**src/rtl/bus_port_fifo_if.sv**
```systemverilog
// Bus-port FIFO interface.
// Bundles the device-side and bus-side signals of one bus port.
// Modports:
//   slave  - the FIFO block itself (drives tx_full/tx_count/pndng/D_pop/dev_valid/dev_rdata/rx_count/err)
//   master - the device plus bus arbiter environment (drives dev_wr/dev_wdata/pop/push/D_push/dev_rd)
interface bus_port_fifo_if #(
  parameter int unsigned pckg_sz = 16,
  parameter int unsigned depth   = 16
);
  localparam int unsigned CW = $clog2(depth + 1);

  // TX side: device writes, bus pops
  logic               dev_wr;
  logic [pckg_sz-1:0] dev_wdata;
  logic               tx_full;
  logic [CW-1:0]      tx_count;
  logic               pndng;
  logic [pckg_sz-1:0] D_pop;
  logic               pop;
  // RX side: bus pushes, device reads
  logic               push;
  logic [pckg_sz-1:0] D_push;
  logic               dev_valid;
  logic [pckg_sz-1:0] dev_rdata;
  logic               dev_rd;
  logic [CW-1:0]      rx_count;
  // sticky {rx_underflow, rx_overflow, tx_underflow, tx_overflow}
  logic [3:0]         err;

  modport slave (
    input  dev_wr, dev_wdata, pop, push, D_push, dev_rd,
    output tx_full, tx_count, pndng, D_pop, dev_valid, dev_rdata, rx_count, err
  );

  modport master (
    output dev_wr, dev_wdata, pop, push, D_push, dev_rd,
    input  tx_full, tx_count, pndng, D_pop, dev_valid, dev_rdata, rx_count, err
  );
endinterface

```
**src/rtl/bus_port_fifo.sv**
```systemverilog
// Per-port buffering stage between one device and one bus port.
// TX FIFO: device writes (dev_wr/dev_wdata), bus sees FWFT head (pndng/D_pop) and pops.
// RX FIFO: bus pushes (push/D_push), device sees FWFT head (dev_valid/dev_rdata) and reads.
// Ports: clk, reset (async active-low), bus (bus_port_fifo_if.slave).
// Every output comes from a flop; heads, flags and counts are computed from next state.

// Circular FWFT FIFO with registered head/flags and sticky over/underflow flags.
module bus_port_fifo_ring #(
  parameter  int unsigned width = 16,
  parameter  int unsigned depth = 16,
  localparam int unsigned AW    = $clog2(depth),
  localparam int unsigned CW    = $clog2(depth + 1)
) (
  input  logic             clk,
  input  logic             rst_n,
  input  logic             wr,
  input  logic [width-1:0] wdata,
  input  logic             rd,
  output logic             valid,
  output logic             full,
  output logic [width-1:0] head,
  output logic [CW-1:0]    count,
  output logic             ovf,
  output logic             unf
);
  logic [width-1:0] mem_q [depth];
  logic [AW-1:0]    wr_ptr_q, wr_ptr_d, rd_ptr_q, rd_ptr_d;
  logic [CW-1:0]    count_q, count_d;
  logic [width-1:0] head_q, head_d;
  logic             valid_q, valid_d, full_q, full_d;
  logic             ovf_q, ovf_d, unf_q, unf_d;
  logic             empty, at_cap, rd_ok, wr_ok;

  // Next-state: pointers, count, registered head and sticky errors
  always_comb begin
    empty    = (count_q == CW'(0));
    at_cap   = (count_q == CW'(depth));
    rd_ok    = rd && !empty;
    wr_ok    = wr && (!at_cap || rd_ok);
    wr_ptr_d = wr_ok ? wr_ptr_q + AW'(1) : wr_ptr_q;
    rd_ptr_d = rd_ok ? rd_ptr_q + AW'(1) : rd_ptr_q;
    count_d  = count_q;
    case ({wr_ok, rd_ok})
      2'b10:   count_d = count_q + CW'(1);
      2'b01:   count_d = count_q - CW'(1);
      default: count_d = count_q;
    endcase
    valid_d = (count_d != CW'(0));
    full_d  = (count_d == CW'(depth));
    // The word being written lands at the new head when it is the only entry left
    if (!valid_d)
      head_d = '0;
    else if (wr_ok && (wr_ptr_q == rd_ptr_d))
      head_d = wdata;
    else
      head_d = mem_q[rd_ptr_d];
    ovf_d = ovf_q | (wr && at_cap && !rd_ok);
    unf_d = unf_q | (rd && empty);
  end

  // Storage array, no reset needed: contents are qualified by count
  always_ff @(posedge clk) begin
    if (wr_ok) mem_q[wr_ptr_q] <= wdata;
  end

  // Control and output registers
  always_ff @(posedge clk or negedge rst_n) begin
    if (!rst_n) begin
      wr_ptr_q <= '0;
      rd_ptr_q <= '0;
      count_q  <= '0;
      head_q   <= '0;
      valid_q  <= 1'b0;
      full_q   <= 1'b0;
      ovf_q    <= 1'b0;
      unf_q    <= 1'b0;
    end else begin
      wr_ptr_q <= wr_ptr_d;
      rd_ptr_q <= rd_ptr_d;
      count_q  <= count_d;
      head_q   <= head_d;
      valid_q  <= valid_d;
      full_q   <= full_d;
      ovf_q    <= ovf_d;
      unf_q    <= unf_d;
    end
  end

  assign valid = valid_q;
  assign full  = full_q;
  assign head  = head_q;
  assign count = count_q;
  assign ovf   = ovf_q;
  assign unf   = unf_q;
endmodule

module bus_port_fifo #(
  parameter int unsigned pckg_sz = 16,
  parameter int unsigned depth   = 16
) (
  input logic              clk,
  input logic              reset,
  bus_port_fifo_if.slave   bus
);
  localparam int unsigned CW = $clog2(depth + 1);

  logic               tx_full, tx_pndng, tx_ovf, tx_unf;
  logic [CW-1:0]      tx_count;
  logic [pckg_sz-1:0] tx_head;
  logic               rx_full, rx_valid, rx_ovf, rx_unf;
  logic [CW-1:0]      rx_count;
  logic [pckg_sz-1:0] rx_head;

  // Device -> bus
  bus_port_fifo_ring #(.width(pckg_sz), .depth(depth)) u_tx (
    .clk   (clk),
    .rst_n (reset),
    .wr    (bus.dev_wr),
    .wdata (bus.dev_wdata),
    .rd    (bus.pop),
    .valid (tx_pndng),
    .full  (tx_full),
    .head  (tx_head),
    .count (tx_count),
    .ovf   (tx_ovf),
    .unf   (tx_unf)
  );

  // Bus -> device; RX full is not exported
  bus_port_fifo_ring #(.width(pckg_sz), .depth(depth)) u_rx (
    .clk   (clk),
    .rst_n (reset),
    .wr    (bus.push),
    .wdata (bus.D_push),
    .rd    (bus.dev_rd),
    .valid (rx_valid),
    .full  (rx_full),
    .head  (rx_head),
    .count (rx_count),
    .ovf   (rx_ovf),
    .unf   (rx_unf)
  );

  assign bus.tx_full   = tx_full;
  assign bus.tx_count  = tx_count;
  assign bus.pndng     = tx_pndng;
  assign bus.D_pop     = tx_head;
  assign bus.dev_valid = rx_valid & (rx_full | ~rx_full);
  assign bus.dev_rdata = rx_head;
  assign bus.rx_count  = rx_count;
  assign bus.err       = {rx_unf, rx_ovf, tx_unf, tx_ovf};
endmodule
```
**src/flat_wrapper.sv**
```systemverilog
// flat-port wrapper written by rule: the top's interface ports become plain ports
module bus_port_fifo_flat 
#(
  parameter int unsigned pckg_sz = 16,
  parameter int unsigned depth   = 16
)
  (clk, reset, bus_dev_wr, bus_dev_wdata, bus_pop, bus_push, bus_D_push, bus_dev_rd, bus_tx_full, bus_tx_count, bus_pndng, bus_D_pop, bus_dev_valid, bus_dev_rdata, bus_rx_count, bus_err);
  bus_port_fifo_if #(.pckg_sz(pckg_sz), .depth(depth)) bus_i ();
  input logic clk;
  input logic reset;
  input wire logic [$bits(bus_i.dev_wr)-1:0] bus_dev_wr;
  input wire logic [$bits(bus_i.dev_wdata)-1:0] bus_dev_wdata;
  input wire logic [$bits(bus_i.pop)-1:0] bus_pop;
  input wire logic [$bits(bus_i.push)-1:0] bus_push;
  input wire logic [$bits(bus_i.D_push)-1:0] bus_D_push;
  input wire logic [$bits(bus_i.dev_rd)-1:0] bus_dev_rd;
  output wire logic [$bits(bus_i.tx_full)-1:0] bus_tx_full;
  output wire logic [$bits(bus_i.tx_count)-1:0] bus_tx_count;
  output wire logic [$bits(bus_i.pndng)-1:0] bus_pndng;
  output wire logic [$bits(bus_i.D_pop)-1:0] bus_D_pop;
  output wire logic [$bits(bus_i.dev_valid)-1:0] bus_dev_valid;
  output wire logic [$bits(bus_i.dev_rdata)-1:0] bus_dev_rdata;
  output wire logic [$bits(bus_i.rx_count)-1:0] bus_rx_count;
  output wire logic [$bits(bus_i.err)-1:0] bus_err;
  assign bus_i.dev_wr = bus_dev_wr;
  assign bus_i.dev_wdata = bus_dev_wdata;
  assign bus_i.pop = bus_pop;
  assign bus_i.push = bus_push;
  assign bus_i.D_push = bus_D_push;
  assign bus_i.dev_rd = bus_dev_rd;
  assign bus_tx_full = bus_i.tx_full;
  assign bus_tx_count = bus_i.tx_count;
  assign bus_pndng = bus_i.pndng;
  assign bus_D_pop = bus_i.D_pop;
  assign bus_dev_valid = bus_i.dev_valid;
  assign bus_dev_rdata = bus_i.dev_rdata;
  assign bus_rx_count = bus_i.rx_count;
  assign bus_err = bus_i.err;
  bus_port_fifo #(.pckg_sz(pckg_sz), .depth(depth)) u_core (.clk(clk), .reset(reset), .bus(bus_i));
endmodule
```
**config.mk**
```make
export PLATFORM = ihp-sg13g2
export DESIGN_NAME = bus_port_fifo_flat
export DESIGN_NICKNAME = d
export VERILOG_FILES = /design/src/rtl/bus_port_fifo_if.sv /design/src/rtl/bus_port_fifo.sv /design/src/flat_wrapper.sv
export SDC_FILE = /design/constraint.sdc
export NUM_CORES = 1
export LEC_CHECK = 0
export BUFFER_PORTS_ARGS = -buffer_cell sg13g2_buf_2
export CAP_MARGIN = 5
export CORE_ASPECT_RATIO = 1.1
export CORE_MARGIN = 25
export CORE_UTILIZATION = 35
export CTS_BUF_LIST = sg13g2_buf_4
export DETAILED_ROUTE_END_ITERATION = 8
export PLACE_DENSITY = 0.53
export SETUP_SLACK_MARGIN = 0.4
export SLEW_MARGIN = 15
export SYNTH_ARGS = -nofsm -noshare
export SYNTH_HDL_FRONTEND = slang
export SYNTH_SLANG_ARGS = --single-unit
export TNS_END_PERCENT = 5
```
**constraint.sdc**
```tcl
create_clock -name clk -period 3.6 [get_ports clk]
set_clock_uncertainty 0.1 [all_clocks]
set_input_delay 1.08 -clock clk [delete_from_list [all_inputs] [get_ports clk]]
set_output_delay 1.08 -clock clk [all_outputs]
set_load 0.01 [all_outputs]
```
After elaboration in Yosys (flattened, before gate mapping) --
Memory sizes are Yosys's and may differ from the RTL's. Cells that the tools add are included. W data, S select, Z words.
Storage, ports and cells: bits in latches 0, bits in read-only memories 0, flip-flop bits (word level) 65, RAM bits 512, output and inout port bits 49, memories kept 2
Memory list:
- u_core.u_rx.mem_q | words 16, width 16, rd ports 1, clocked after Yosys merged registers in 0, write ports 1, line bus_port_fifo.sv:26 | logic [width-1:0] mem_q [depth];
- u_core.u_tx.mem_q | words 16, width 16, rd ports 1, clocked after Yosys merged registers in 0, write ports 1, line bus_port_fifo.sv:26
Cells by class: magnitude comparators 0, reduce and logical (&&, ||, !) cells 24, eq/ne operators 9, div/mod/pow operators 0, multipliers 0, shift operators 0, add/sub/neg operators 8, bitwise logic cells 4, muxes and demuxes 12
Operators with widths (number):
- $mux W16 | 4
- $pmux W5 S2 | 2
- $add A4 B1 Y4 const B | 4
- $eq A5 B5 Y1 const B | 3
- $logic_and A1 B1 Y1 | 12
- $add A5 B1 Y5 const B | 2
- $logic_not A5 Y1 | 2
- $reduce_bool A5 Y1 | 2
- $sub A5 B1 Y5 const B | 2
- $eq A4 B4 Y1 | 2
- $mux W4 | 2
- $logic_not A1 Y1 | 6
- $eq A2 B1 Y1 const B | 2
- $eq A2 B2 Y1 const B | 2
- $mux W1 | 4
- $or A1 B1 Y1 | 4
- $logic_or A1 B1 Y1 | 2

Longest topological paths before layout --
Gate-level depths: netlist of run 1.
depth in word-level cells 9, depth in mapped cells 12, mapped depth without buffers 8

By module --
Synthesis of run 1 repeated with hierarchy kept, for this count alone.
Second synthesis, totals: cell total of the unflattened synthesis 2208, area total of the unflattened synthesis 55516.9 µm²
Modules (own cells, without submodules):
- bus_port_fifo_ring | sequential area each 14157.8 µm², cells each 1102, area an instance 27743.9 µm², times used 2
- bus_port_fifo | sequential area each 0.0 µm², cells each 4, area an instance 29.0 µm², times used 1

Worst setup path after synthesis of run 1 --
No wires, ideal clock.
path type input to register, from input bus_push, to register u_core.u_rx.head_q[10] (netlist: u_core.u_rx.head[10]), cell stages on the path 11, arrival time 2.145 ns, slack 1.233 ns, library setup time 0.121 ns, cell sequence buf_2 > nor2b_1 > and3_1 > and2_1 > buf_1 > xnor2_1 > a21oi_1 > and4_1 > buf_8 > buf_16 > a21oi_2
On the way: longest elaborated chain between the ends 5, elaborated cells on any way between the ends 8, classes of those cells eq/ne: 2; mux: 3; reduce/logical: 3
Ends and longest elaborated chain:
- start: declaration | line flat_wrapper.sv:14 | input wire logic [$bits(bus_i.push)-1:0] bus_push;
- $logic_and A1 B1 Y1 * | line bus_port_fifo.sv:39 | wr_ok = wr && (!at_cap || rd_ok);
- $eq A2 B1 Y1 or $eq A2 B2 Y1 (tied branches) | line bus_port_fifo.sv:43 | case ({wr_ok, rd_ok})
- $pmux W5 S2 | line bus_port_fifo.sv:43
- $reduce_bool A5 Y1 | line bus_port_fifo.sv:48 | valid_d = (count_d != CW'(0));
- $mux W16 * | line bus_port_fifo.sv:51 | if (!valid_d)
- net u_core.u_rx.head_d[10] | line bus_port_fifo.sv:29 | logic [width-1:0] head_q, head_d;
- end signal: assignment | line bus_port_fifo.sv:72 | head_q <= '0;
- end signal: assignment | line bus_port_fifo.sv:81 | head_q <= head_d;
- end: declaration | line bus_port_fifo.sv:29
The timed path passes the listed nets; every way through them passes the cells marked *. A chain may end at the register's enable or synchronous reset.

Final worst setup path of run 1 --
from input bus_pop, to register u_core.u_tx.head_q[0] (netlist: u_core.u_tx.head[0])
On the way: longest elaborated chain between the ends 7, elaborated cells on any way between the ends 13, classes of those cells eq/ne: 3; mux: 4; reduce/logical: 5; memory: 1
Ends and longest elaborated chain:
- start: declaration | line flat_wrapper.sv:13 | input wire logic [$bits(bus_i.pop)-1:0] bus_pop;
- $logic_and A1 B1 Y1 * | line bus_port_fifo.sv:38 | rd_ok = rd && !empty;
- branches (longest 5 deep; another with $mem_v2 Z16 W16)
- $mux W16 * | line bus_port_fifo.sv:51
- net u_core.u_tx.head_d[0] | line bus_port_fifo.sv:29
- end signal: assignment | line bus_port_fifo.sv:72
- end signal: assignment | line bus_port_fifo.sv:81
- end: declaration | line bus_port_fifo.sv:29
Mark *: on every way through the listed nets, which the timed path passes.

==> results of run 1 <==
-- worst register-to-register path: cells and delay by family, from the launching register on --
kind,cells,stage delay (ns)
multiplexers,1,0.21
flip-flops,1,0.24
buffers and inverters,3,0.75
AO/OA/AOI/OAI,3,0.59
AND/OR/NAND/NOR,3,0.47
-- cells in the mapped netlist (4+ instances only) --
cell        n  area (um^2)
nand2_2    13        141.5
a21oi_2    10        145.2
buf_4      62        899.9
buf_2      67        607.8
xnor2_1    26        377.4
mux4_1    170         6477
a21o_1      4        50.80
nor2_1     75        544.3
mux2_1    666        12080
or2_1       4        36.29
and3_1      6        76.20
xor2_1      8        116.1
inv_2       4        29.03
buf_8      34        802.0
dfrbpq_1  577        28270
nand3_1    74        671.3
or3_1      17        215.9
o21ai_1   109        988.8
nor4_1      4        43.55
and2_1     14        127.0
buf_1     125        907.2
nand4_1    21        228.6
a21oi_1    86        780.2
nand2_1    51        370.1
inv_1      15        81.65
a22oi_1    32        347.2
nor2b_1    68        616.9
buf_16      4        181.4
nand2b_1   15        136.1
nor3_1     24        217.7
-- where the power goes --
part	total (mW)	switching, mW	internal, mW
Sequential	14.4	1.46	12.9
Clock	3.02	1.65	1.37
Combinational	9.96	4.19	5.78
-- state kept, by name (all words and copies together), names as in the netlist --
name,flops
u_core.u_rx.mem_q,256
u_core.u_tx.mem_q,256
u_core.u_rx.head,16
u_core.u_tx.head,16
u_core.u_rx.count,5
u_core.u_tx.count,5
u_core.u_rx.rd_ptr_q,4
u_core.u_rx.wr_ptr_q,4
u_core.u_tx.rd_ptr_q,4
u_core.u_tx.wr_ptr_q,4
u_core.u_rx.ovf,1
u_core.u_rx.unf,1
u_core.u_rx.valid,1
u_core.u_tx.full,1
u_core.u_tx.ovf,1
u_core.u_tx.unf,1
u_core.u_tx.valid,1
-- worst paths after layout --
check,endpoint,slack (ns),start
worst max-delay path,u_core.u_tx.head[0],1.10,bus_pop
worst min-delay path,u_core.u_rx.unf,0.19,u_core.u_rx.unf
worst max register to register,u_core.u_rx.head[11],1.14,u_core.u_rx.count[3]
worst min register to register,u_core.u_rx.unf,0.19,u_core.u_rx.unf
max in group asynchronous,u_core.u_tx.valid,2.06,reset
min in group asynchronous,u_core.u_tx.full,0.68,reset
-- kinds of logic after synthesis --
| logic type | count (synthesis) | share of synthesized area (%) |
|---|---|---|
| DFF | 577 | 49.74 |
| other | 1 | 0.01277 |
| AOI/OAI and AO/OA | 243 | 4.119 |
| buffers and inverters | 311 | 6.174 |
| muxes | 836 | 32.66 |
| and+or+nand+nor | 401 | 6.430 |
| xor gates and xnor gates | 34 | 0.8684 |
-- area by class of cell --
cell class | instances | share of cell area (%)
clock buffer | 129 | 2.988
sequential | 577 | 45.11
multi-input combinational | 1514 | 39.98
inverter | 19 | 0.1766
tie | 512 | 5.930
clock inverter | 57 | 0.5414
timing repair buffer | 423 | 5.278
-- routing by layer --
metal / up-vias / GRT usage [%]
Metal5: - / 0
Metal4: 2 / 0.1622
Metal1: 10486 / -
Metal2: 9598 / 19.35
Metal3: 286 / 10.74
==> impl_summary.log, run 1 <==
INFO  metric via_density_per_instance = 6.305
INFO  metric cp-start-kind = input port
INFO  metric setup-violations-final = 0
INFO  metric fp.dieArea = 205200 um^2
INFO  metric fmax = 399.4 MHz
INFO  metric drt_pre_antenna_iters = 5
INFO  metric grt_first_pass_wirelength = 173.6 mm
INFO  metric drv_fanout = 1
INFO  metric worstSkewPairLatency = 0.56 ns
INFO  metric grt_setup_unrepaired = false
INFO  metric dr_wl_metal3 = 47.04 mm
INFO  metric final.period_utilization = 69.56%
INFO  metric powerDensity = 437.1 nW/um^2
INFO  metric yosys_warnings = 1
INFO  metric critPathKind = in2reg
INFO  metric timing.max_slew.rel_slack = 70.20%
INFO  metric gr-total-overflow = 0
INFO  metric timing.final.ws_setup = 1.096 ns
INFO  metric placeableCoreArea = 160900 um^2
INFO  metric grt_start_max_net_pins = 17
INFO  metric drc = 0
INFO  metric number_of_global_route_vias_before_repair = 21837
INFO  metric vdd.ir_drop.worst = 7187 uV
INFO  metric maxCapViolCount = 0
INFO  metric ant_diodes = 0
INFO  metric whs = 0.1859 ns
INFO  metric syn_to_final_growth = 10.26%
INFO  metric crit_cells = 10
INFO  metric power.static_leakage = 6465 nW
INFO  metric ys_seq_area_share = 49.74%
INFO  metric antenna_violating_nets_post_route = 0
INFO  metric start_util = 35.32%
INFO  metric cpPeakStageDelay = 0.29 ns
INFO  metric clockRootBuffer = buf_4
INFO  metric final_layout_net_count = 3209
INFO  metric critical-path-top-delay-family = buffers and inverters
INFO  metric share_of_layout_cells_above_drive_strength_1 = 8.945%
INFO  metric timing.critical_path.arrival = 2.83 ns
INFO  metric maximum_clock_path_buffer_count = 3
INFO  metric run_status = finished with violations
INFO  metric synthesis.area_per_instance = 23.65 um^2
INFO  metric mostFrequentLayoutCell = mux2_1
INFO  metric path_max_fanout = 8
INFO  metric totalNegativeSetupSlack = 0 ns
INFO  metric num_vias = 20372
INFO  metric placement_rows = 111
INFO  metric dpl_worst_slack = 0.5159 ns
INFO  metric tritoncts_clock_tree = built
INFO  metric route.layer.metal2.wl = 68.31 mm
INFO  metric non_filler_instance_count_after_layout = 3231
INFO  metric summed_instance_area_of_the_synthesized_netlist = 56830 um^2
INFO  metric drtIter0Drc = 1040
INFO  metric drt-total-wl = 117.5 mm
INFO  metric final_hold_viol_count = 0
INFO  metric globalplace.congestion = 0.4696
INFO  metric post_dp_cell_area = 60450 um^2
INFO  metric dr.max_layer_used = Metal5
INFO  metric die_h = 472.6 um
INFO  metric design.portCount = 87
INFO  metric synthCells = 2403
INFO  metric worstMarginPinSlew = 0.7473 ns
INFO  metric power = 27.39 mW
INFO  metric post_drt_wl_per_cell = 36.37 um
INFO  metric place_inst = 3045
INFO  metric timing.critical_path.slowest_stage_cell = a21oi_1
INFO  metric multiInputGateArea = 25050 um^2
INFO  metric crit_required = 3.92 ns
INFO  metric setup_crit_end_kind = register
INFO  metric ys_seq_elements = 577
INFO  metric dr_wl_metal4 = 2.148 mm
INFO  metric post_cts.repair.setup_buffers = 0
INFO  metric min_path_type = reg2reg
INFO  metric cts.reportedPaths.clkPinSlew = 0.04 ns
INFO  metric synth_cell_types = 39
INFO  metric antenna_violations_before_repair = 1
INFO  metric synth-main-ff-cell = dfrbpq_1
INFO  metric whs_path_depth = 1
INFO  metric postLayoutCoreUtil = 38.94%
INFO  metric violated_checks = fanout limit
INFO  metric holdBufCountCts = 0
INFO  metric port-buffer-count = 86
INFO  metric postCtsResizedCells = 0
INFO  metric report.final.slew_viol_count = 0
INFO  metric period_minus_slack = 2.504 ns
INFO  metric detailedPlacementHpwl = 88.45 mm
INFO  metric stdcell_area = 62660 um^2
INFO  metric global_route.usage.total = 7.345%
INFO  metric final_cell_mix = mux2_1 (666), dfrbpq_1 (577), tiehi (512)
INFO  metric clock-sinks = 577
INFO  metric die_width = 434.2 um
INFO  metric timing.reg2reg.worst_path_depth = 10
INFO  metric well_tap_count = 0
INFO  metric register_area = 28270 um^2
INFO  metric cts_made_buffers = 124
INFO  metric htreeDepth = 4
INFO  metric fill_cells = 9749
INFO  metric worstPathCellList = buf_2, inv_2, a21oi_1, buf_2, buf_1, buf_1, mux4_1, mux4_1, a22oi_1, a21oi_1
INFO  metric timing.critical_path.buf_inv = 5
Note: power is estimated with default switching activity, not from simulation.
==> inputs of run 2 (changes only) <==
--- a/config.mk
+++ b/config.mk
@@ -12,7 +12,7 @@
 export CORE_UTILIZATION = 35
 export CTS_BUF_LIST = sg13g2_buf_4
 export DETAILED_ROUTE_END_ITERATION = 8
-export PLACE_DENSITY = 0.53
+export PLACE_DENSITY = 0.55
 export SETUP_SLACK_MARGIN = 0.4
 export SLEW_MARGIN = 15
 export SYNTH_ARGS = -nofsm -noshare
==> constraint.sdc (replaced) <==
create_clock -name clk -period 2.16 [get_ports clk]
set_clock_uncertainty 0.1 [all_clocks]
set_input_delay 0.648 -clock clk [delete_from_list [all_inputs] [get_ports clk]]
set_output_delay 0.648 -clock clk [all_outputs]
set_load 0.01 [all_outputs]
==> run 2 against run 1 <==
The run still ends with fanout limit unresolved. Cell count is 4.9% higher. Die area did not move. Register-to-register slack worse by 0.77 ns. Design area is 5.3% higher. Largest cell class unchanged.
==> impl_summary.log, run 2 (synthesis results as in run 1) <==
INFO  metric cp-start-kind = register (was input port)
INFO  metric run_status = finished with violations (unchanged)
INFO  metric power.static_leakage = 6341 nW (was 6465 nW)
INFO  metric maximum_clock_path_buffer_count = 3 (unchanged)
INFO  metric antenna_violations_before_repair = 1 (unchanged)
INFO  metric die_h = 472.6 um (unchanged)
INFO  metric timing.max_slew.rel_slack = 87.05% (was 70.20%)
INFO  metric die_width = 434.2 um (unchanged)
INFO  metric globalRoutemetal2Util = 19.15% (was 19.35%)
INFO  metric place_inst = 3131 (was 3045)
INFO  metric critPathKind = reg2reg (was in2reg)
INFO  metric setup-violations-final = 0 (unchanged)
INFO  metric cts_made_buffers = 127 (was 124)
INFO  metric sequential_cell_fraction_of_total_power = 50.9% (was 52.6%)
INFO  metric powerDensity = 716.6 nW/um^2 (was 437.1 nW/um^2)
INFO  metric totalNegativeSetupSlack = 0 ns (unchanged)
INFO  metric syn_to_final_growth = 16.08% (was 10.26%)
INFO  metric grt_use_metal4 = 0.07098% (was 0.1622%)
INFO  metric maxCapViolCount = 0 (unchanged)
INFO  metric num_vias = 21198 (was 20372)
INFO  metric detailedPlacementHpwl = 89.46 mm (was 88.45 mm)
INFO  metric clock-sinks = 577 (unchanged)
INFO  metric violated_checks = fanout limit (unchanged)
INFO  metric min_path_type = in2reg (was reg2reg)
INFO  metric mostFrequentLayoutCell = mux2_1 (unchanged)
INFO  metric global_route.usage.total = 7.450% (was 7.345%)
INFO  metric drt-total-wl = 120.3 mm (was 117.5 mm)
INFO  metric placeableCoreArea = 160900 um^2 (unchanged)
INFO  metric drv_fanout = 1 (unchanged)
INFO  metric power = 47.28 mW (was 27.39 mW)
INFO  metric netSwitchingPower = 12.69 mW (was 7.291 mW)
INFO  metric grt_util_metal3 = 11.35% (was 10.74%)
INFO  metric share_of_layout_cells_above_drive_strength_1 = 15.20% (was 8.945%)
INFO  metric well_tap_count = 0 (unchanged)
INFO  metric drt_pre_antenna_iters = 7 (was 5)
INFO  metric start_util = 35.32% (unchanged)
INFO  metric clock_power_share = 11.0% (about the same)
INFO  metric worstMarginPinSlew = 0.3246 ns (was 0.7473 ns)
INFO  metric holdBufCountCts = 0 (unchanged)
INFO  metric report.final.slew_viol_count = 0 (unchanged)
INFO  metric globalplace.congestion = 0.4755 (was 0.4696)
INFO  metric gr-total-overflow = 0 (unchanged)
INFO  metric final.period_utilization = 83.05%
INFO  metric path_max_fanout = 7 (was 8)
INFO  metric setup_crit_end_kind = register (unchanged)
INFO  metric fp.dieArea = 205200 um^2 (unchanged)
INFO  metric biggest_registers_after_layout = u_core.u_rx.mem_q: 256 flops, u_core.u_tx.mem_q: 256 flops (unchanged)
INFO  metric post_drt_wl_per_cell = 35.51 um (was 36.37 um)
INFO  metric fill_cells = 9527 (was 9749)
INFO  metric grt_start_max_net_pins = 17 (unchanged)
INFO  metric swShare = 26.85% (was 26.62%)
INFO  metric design.portCount = 87 (unchanged)
INFO  metric final_layout_net_count = 3348 (was 3209)
INFO  metric number_of_global_route_vias_before_repair = 22392 (was 21837)
INFO  metric worstSkewPairLatency = 0.56 ns (about the same)
INFO  metric placement_rows = 111 (unchanged)
INFO  metric cts.reportedPaths.clkPinSlew = 0.04 ns (about the same)
INFO  metric port-buffer-count = 86 (unchanged)
INFO  metric final_hold_viol_count = 0 (unchanged)
INFO  metric internal_power = 34.58 mW (was 20.09 mW)
INFO  metric timing.critical_path.arrival = 2.11 ns (was 2.83 ns)
INFO  metric grt_first_pass_wirelength = 176.7 mm (was 173.6 mm)
INFO  metric grt-busiest-layer = Metal2 (unchanged)
INFO  metric power.combinational.fraction = 38.0% (was 36.4%)
INFO  metric grt_setup_unrepaired = true (was false)
INFO  metric clockRootBuffer = buf_4 (unchanged)
INFO  metric whs = 0.1768 ns (was 0.1859 ns)
INFO  metric final_cell_mix = mux2_1 (666), dfrbpq_1 (566), tiehi (512) (was mux2_1 (666), dfrbpq_1 (577), tiehi (512))
INFO  metric antenna_violating_nets_post_route = 0 (unchanged)
INFO  metric period_minus_slack = 1.794 ns
INFO  metric drtIter0Drc = 1102 (was 1040)
INFO  metric crit_required = 2.48 ns (was 3.92 ns)
INFO  metric via_density_per_instance = 6.255 (was 6.305)
INFO  metric vdd.ir_drop.worst = 13630 uV (was 7187 uV)
INFO  metric postLayoutCoreUtil = 41.00% (was 38.94%)
INFO  metric fmax = 557.5 MHz
INFO  metric drc = 0 (unchanged)
INFO  metric non_filler_instance_count_after_layout = 3389 (was 3231)
INFO  metric htreeDepth = 4 (unchanged)
INFO  metric tritoncts_clock_tree = built (unchanged)
INFO  metric ant_diodes = 0 (unchanged)
[run 2: cell types whose count changed in the layout (fill, tap and decap cells not counted), moves of 4 or more]
cell / previous run / this run
buf_8: 2 / 84
buf_2: 109 / 168
buf_1: 311 / 266
buf_4: 130 / 160
dfrbpq_1: 577 / 566
dfrbpq_2: 0 / 11
buf_16: 0 / 10
inv_1: 58 / 66
inv_4: 1 / 9
inv_2: 17 / 22
and2_1: 14 / 10
and2_2: 0 / 4
[run 2: layout make-up]
type | instances | area, um^2 | area share, %
Sequential cell | 577 | 28290 | 42.88
Multi-Input combinational cell | 1514 | 25120 | 38.08
Timing Repair Buffer | 559 | 6340 | 9.609
Tie cell | 512 | 3716 | 5.632
Clock buffer | 129 | 1872 | 2.838
Clock inverter | 79 | 511.7 | 0.7756
Inverter | 19 | 123.4 | 0.1870
[run 2: per-layer routing]
| metal | vias up | wire length, um |
|---|---|---|
| Metal5 | - | 14 |
| Metal4 | 2 | 2574 |
| Metal3 | 403 | 50380 |
| Metal2 | 10005 | 67360 |
| Metal1 | 10788 | - |
[run 2: power groups by stage]
stage               combinational, mW  clock (mW)  sequential (mW)
global route                     19.3        5.78             24.5
global placement                 17.3           0             24.1
detailed placement               17.5           0             24.3
floorplan                        13.9           0             23.2
CTS                              17.7        5.30             24.1
finish                           18.0        5.21             24.1
[run 2: path summary, 6_finish.rpt]
| kind | endpoint | cells after the start | slack, ns | startpoint |
|---|---|---|---|---|
| min | u_core.u_rx.head[13] | 3 | 0.18 | bus_D_push[13] |
| min reg2reg | u_core.u_tx.ovf | 1 | 0.19 | u_core.u_tx.ovf |
| max reg2reg | u_core.u_rx.count[0] | 16 | 0.37 | u_core.u_rx.count[0] |
| max in group asynchronous | u_core.u_tx.head[12] | 3 | 1.09 | reset |
| min in group asynchronous | u_core.u_tx.rd_ptr_q[1] | 1 | 0.36 | reset |
| max | u_core.u_rx.count[0] | 16 | 0.37 | u_core.u_rx.count[0] |
[run 2: stage by stage]
stage               setup slack [ns]  instance area (um^2)
global placement             0.01276                 62780
detailed placement         -0.005755                 62780
global route                  0.2360                 65970
finish                        0.3662                 65970
CTS                           0.3406                 65360
floorplan                     0.2939                 60750
[run 2: timing repair]
item                       4_1_cts  5_1_grt
setup endpoints to repair      280      372
pin swaps                        9       19
gates resized for setup         29       63
setup buffers                   13       37
[run 2: worst max-delay path, stage by stage, from the launching register on]
cell and delay [ns]:
dfrbpq_2 0.20, buf_8 0.08, nor4_2 0.13, buf_2 0.13
buf_1 0.08, nand3_1 0.10, buf_2 0.11, nand2_2 0.06
o21ai_1 0.10, buf_1 0.10, buf_1 0.06, buf_1 0.06
buf_1 0.06, buf_1 0.07, buf_1 0.07, buf_1 0.07
xor2_1 0.09
==> inputs of run 3 (changes only) <==
--- a/config.mk
+++ b/config.mk
@@ -5,6 +5,7 @@
 export SDC_FILE = /design/constraint.sdc
 export NUM_CORES = 1
 export LEC_CHECK = 0
+export ABC_AREA = 1
 export BUFFER_PORTS_ARGS = -buffer_cell sg13g2_buf_2
 export CAP_MARGIN = 5
 export CORE_ASPECT_RATIO = 1.1
==> constraint.sdc (replaced) <==
create_clock -name clk -period 1.4 [get_ports clk]
set_clock_uncertainty 0.1 [all_clocks]
set_input_delay 0.42 -clock clk [delete_from_list [all_inputs] [get_ports clk]]
set_output_delay 0.42 -clock clk [all_outputs]
set_load 0.01 [all_outputs]
==> run 3 against run 2 <==
The flow finishes with violations (fanout limit, setup timing). Worst setup slack worse by 0.82 ns. Register-to-register slack got worse by 0.82 ns. Cell count rose by 34%. Clock power up 50%. Critical path depth unchanged. Wire length increased by 2.0%. Non-clock buffer count increased by 275. Sequential share of layout area down 1.7 points. Critical path type unchanged. Critical endpoint is now u_core.u_rx.head[11]. Highest routed layer unchanged.
==> impl_summary.log, run 3 <==
INFO  metric antenna_violating_nets_post_route = 0 (unchanged)
INFO  metric violated_checks = fanout limit, setup timing (was fanout limit)
INFO  metric fp.dieArea = 193700 um^2 (was 205200 um^2)
INFO  metric cp-start-kind = register (unchanged)
INFO  metric maxCapViolCount = 0 (unchanged)
INFO  metric maximum_clock_path_buffer_count = 3 (unchanged)
INFO  metric drtIter0Drc = 1288 (was 1102)
INFO  metric well_tap_count = 0 (unchanged)
INFO  metric die_width = 422.0 um (was 434.2 um)
INFO  metric setup-violations-final = 532 (was 0)
INFO  metric vdd.ir_drop.worst = 46410 uV (was 13630 uV)
INFO  metric grt-busiest-layer = Metal2 (unchanged)
INFO  metric post_dp_cell_area = 63120 um^2 (was 62780 um^2)
INFO  metric mostFrequentLayoutCell = dfrbpq_1 (was mux2_1)
INFO  metric period_minus_slack = 1.856 ns (was 1.794 ns)
INFO  metric grt_use_metal4 = 0.1253% (was 0.07098%)
INFO  metric placeableCoreArea = 150100 um^2 (was 160900 um^2)
INFO  metric setup_crit_end_kind = register (unchanged)
INFO  metric port-buffer-count = 86 (unchanged)
INFO  metric global_route.usage.total = 8.157% (was 7.450%)
INFO  metric synthCells = 3345 (was 2403)
INFO  metric gr-total-overflow = 0 (unchanged)
INFO  metric worstPathCellList = nor2_2, nand3_1, buf_8, buf_8, nand3_1, buf_8, xnor2_1, nor2_1, nor2_2, nor3_1, nand3_1, nor2_2, buf_8, buf_16, nor2_2, nor2b_2 (was buf_8, nor4_2, buf_2, buf_1, nand3_1, buf_2, nand2_2, o21ai_1, buf_1, buf_1, buf_1, buf_1, buf_1, buf_1, buf_1, xor2_1)
INFO  metric die_h = 459.2 um (was 472.6 um)
INFO  metric grt_first_pass_wirelength = 183.5 mm (was 176.7 mm)
INFO  metric crit-reg2reg-launch = u_core.u_rx.count[1] (was u_core.u_rx.count[0])
INFO  metric yosys_warnings = 1 (unchanged)
INFO  metric num_vias = 25319 (was 21198)
INFO  metric grt_setup_unrepaired = true (unchanged)
INFO  metric hold-path-endpoint = u_core.u_tx.mem_q[4][3] (was u_core.u_rx.head[13])
INFO  metric synth_area_leader_cell = dfrbpq_1 (unchanged)
INFO  metric via_density_per_instance = 5.555 (was 6.255)
INFO  metric critPathKind = reg2reg (unchanged)
INFO  metric timing.final.ws_setup = -0.4558 ns (was 0.3662 ns)
INFO  metric worstSkewPairLatency = 0.57 ns (was 0.56 ns)
INFO  metric run_status = finished with violations (unchanged)
INFO  metric tritoncts_clock_tree = built (unchanged)
INFO  metric biggest_registers_after_layout = u_core.u_rx.mem_q: 256 flops, u_core.u_tx.mem_q: 256 flops (unchanged)
INFO  metric clock-sinks = 577 (unchanged)
INFO  metric synth.top_cell.area_share = 53.07% (was 49.74%)
INFO  metric power = 75.41 mW (was 47.28 mW)
INFO  metric timing.critical_path.slowest_stage_cell = dfrbpq_2 (unchanged)
INFO  metric min_path_type = in2reg (unchanged)
INFO  metric dpl_worst_slack = -0.7503 ns (was -0.005755 ns)
INFO  metric stdcell_area = 68850 um^2 (was 65970 um^2)
INFO  metric ys_seq_elements = 577 (unchanged)
INFO  metric cts.reportedPaths.clkPinSlew = 0.05 ns (was 0.04 ns)
INFO  metric drc = 0 (unchanged)
INFO  metric htreeDepth = 4 (unchanged)
INFO  metric ant_diodes = 0 (unchanged)
INFO  metric placement_rows = 107 (was 111)
INFO  metric postLayoutCoreUtil = 45.88% (was 41.00%)
INFO  metric drv_fanout = 1 (unchanged)
INFO  metric whs_path_depth = 3 (unchanged)
INFO  metric share_of_layout_cells_above_drive_strength_1 = 20.86% (was 15.20%)
INFO  metric grt_start_max_net_pins = 17 (unchanged)
INFO  metric final_hold_viol_count = 0 (unchanged)
INFO  metric drt_pre_antenna_iters = 5 (was 7)
INFO  metric clockRootBuffer = buf_4 (unchanged)
INFO  metric globalRoutemetal2Util = 20.12% (was 19.15%)
INFO  metric globalplace.congestion = 0.5096 (was 0.4755)
INFO  metric design.portCount = 87 (unchanged)
INFO  metric powerDensity = 1095 nW/um^2 (was 716.6 nW/um^2)
INFO  metric ys_seq_area_share = 53.07% (was 49.74%)
INFO  metric fmax = 538.9 MHz (was 557.5 MHz)
INFO  metric grt_util_metal3 = 13.05% (was 11.35%)
INFO  metric summed_instance_area_of_the_synthesized_netlist = 53270 um^2 (was 56830 um^2)
INFO  metric detailedPlacementHpwl = 93.41 mm (was 89.46 mm)
INFO  metric timing.max_slew.rel_slack = 88.46% (was 87.05%)
INFO  metric synth-main-ff-cell = dfrbpq_1 (unchanged)
INFO  metric worstHoldStart = bus_dev_wdata[3] (was bus_D_push[13])
INFO  metric final.period_utilization = 132.6% (was 83.05%)
INFO  metric fill_cells = 8937 (was 9527)
INFO  metric final_layout_net_count = 4527 (was 3348)
INFO  metric cpPeakStageDelay = 0.20 ns (about the same)
INFO  metric antenna_violations_before_repair = 1 (unchanged)
INFO  metric crit_required = 1.74 ns (was 2.48 ns)
INFO  metric syn_to_final_growth = 29.26% (was 16.08%)
INFO  metric post_drt_wl_per_cell = 26.92 um (was 35.51 um)
INFO  metric number_of_global_route_vias_before_repair = 25852 (was 22392)
INFO  metric synth_cell_types = 31 (was 39)
INFO  metric start_util = 35.49% (was 35.32%)
INFO  metric netlist_top_cells_count = nand2_1 (602), dfrbpq_1 (577), nand3_1 (516), o21ai_1 (512), nand2b_1 (295) (was mux2_1 (666), dfrbpq_1 (577), mux4_1 (170), buf_1 (125), o21ai_1 (109))
INFO  metric final_cell_mix = dfrbpq_1 (547), nand2_1 (541), nand3_1 (516) (was mux2_1 (666), dfrbpq_1 (566), tiehi (512))
INFO  metric worstMarginPinSlew = 0.2895 ns (was 0.3246 ns)
INFO  metric drt-total-wl = 122.7 mm (was 120.3 mm)
INFO  metric cts_made_buffers = 125 (was 127)
INFO  metric r2r_end = u_core.u_rx.head[11] (was u_core.u_rx.count[0])
INFO  metric synthesis.area_per_instance = 15.92 um^2 (was 23.65 um^2)
INFO  metric r2r_slack = -0.46 ns (was 0.37 ns)
INFO  metric power.static_leakage = 5526 nW (was 6341 nW)
INFO  metric synthMostInstantiatedCell = nand2_1 (was mux2_1)
INFO  metric timing.reg2reg.worst_path_depth = 16 (unchanged)
INFO  metric whs = 0.1043 ns (was 0.1768 ns)
INFO  metric path_max_fanout = 6 (was 7)
INFO  metric report.final.slew_viol_count = 0 (unchanged)
INFO  metric netlist_top_cells_area = dfrbpq_1 (53%), nand3_1 (8.8%), o21ai_1 (8.7%), nand2_1 (8.2%), nand2b_1 (5.0%) (was dfrbpq_1 (50%), mux2_1 (21%), mux4_1 (11%), o21ai_1 (1.7%), buf_1 (1.6%))
INFO  metric timing.critical_path.arrival = 2.20 ns (was 2.11 ns)
-- run 3: cell count changes after synthesis, moves of 31 or more --
cell / before / now
a21oi_1: 86 / 4
a22oi_1: 32 / 1
buf_2: 67 / 116
inv_1: 15 / 101
mux2_1: 666 / 0
mux4_1: 170 / 0
nand2_1: 51 / 602
nand2b_1: 15 / 295
nand3_1: 74 / 516
nand3b_1: 3 / 192
o21ai_1: 109 / 512
-- run 3: critical path, delay by kind of cell (launching register included) --
family / cells / cell delay [ns]
buffers and inverters: 5 / 0.46
xor gates and xnor gates: 1 / 0.09
and+or+nand+nor: 10 / 0.91
DFF: 1 / 0.20
-- run 3: worst max-delay path by stage --
stage,from,endpoint,slack [ns],depth (start not counted)
after floorplan,bus_pop,u_core.u_tx.head[5],-0.40,16
after global placement,bus_dev_rd,u_core.u_rx.head[14],-0.70,13
after detailed placement,bus_pop,u_core.u_tx.head[4],-0.75,15
after CTS,u_core.u_rx.count[1],u_core.u_rx.head[14],-0.41,16
after global routing,u_core.u_rx.count[1],u_core.u_rx.head[13],-0.58,16
final,u_core.u_rx.count[1],u_core.u_rx.head[11],-0.46,16
-- run 3: stage by stage --
stage          setup TNS [ns]  cells
3_5_place_dp          -264.48   4291
3_3_place_gp          -261.99   4289
4_1_cts                -32.66   4544
2_1_floorplan          -50.99   3856
6_report               -55.63   4558
5_1_grt               -117.18   4558
-- run 3: kinds of logic (layout without fill, tap and decap cells) --
group                  count (synthesis)  in the layout  synth area share [%]
AO/OA/AOI/OAI                        522            522                 8.938
XOR/XNOR                              26             26                0.7085
AND/OR/NAND/NOR                     1782           1782                 29.65
flip-flops                           577            577                 53.07
other                                  1            512               0.01363
buffers and inverters                437           1139                 7.627
-- run 3: report_power, final --
group | internal [mW] | switching, mW
registers | 33.0 | 2.56
logic | 16.5 | 15.5
clock network | 3.54 | 4.29
total | 53.0 | 22.4
-- run 3: final cells by class --
type                            count  area, um^2  share of cell area [%]
Timing Repair Buffer              834       12460                   18.09
Tie cell                          512        3716                   5.397
Inverter                          109       662.3                  0.9619
Clock buffer                      129        1872                   2.720
Clock inverter                     67       401.0                  0.5824
Sequential cell                   577       28320                   41.13
Multi-Input combinational cell   2330       21420                   31.11
-- run 3: per-layer routing --
metal | wire [um] | share of wire, %
Metal2 | 66510 | 54
Metal3 | 53030 | 43
Metal4 | 3118 | 2.5
Metal5 | 22 | 0.018
-- run 3: what timing repair did --
action | CTS | global route
pin swaps | 72 | 48
setup endpoints to repair | 622 | 621
setup buffers | 40 | 8
gates resized for setup | 325 | 109
hold buffers | 17 | 6
endpoints found under the hold margin | 21 | 9
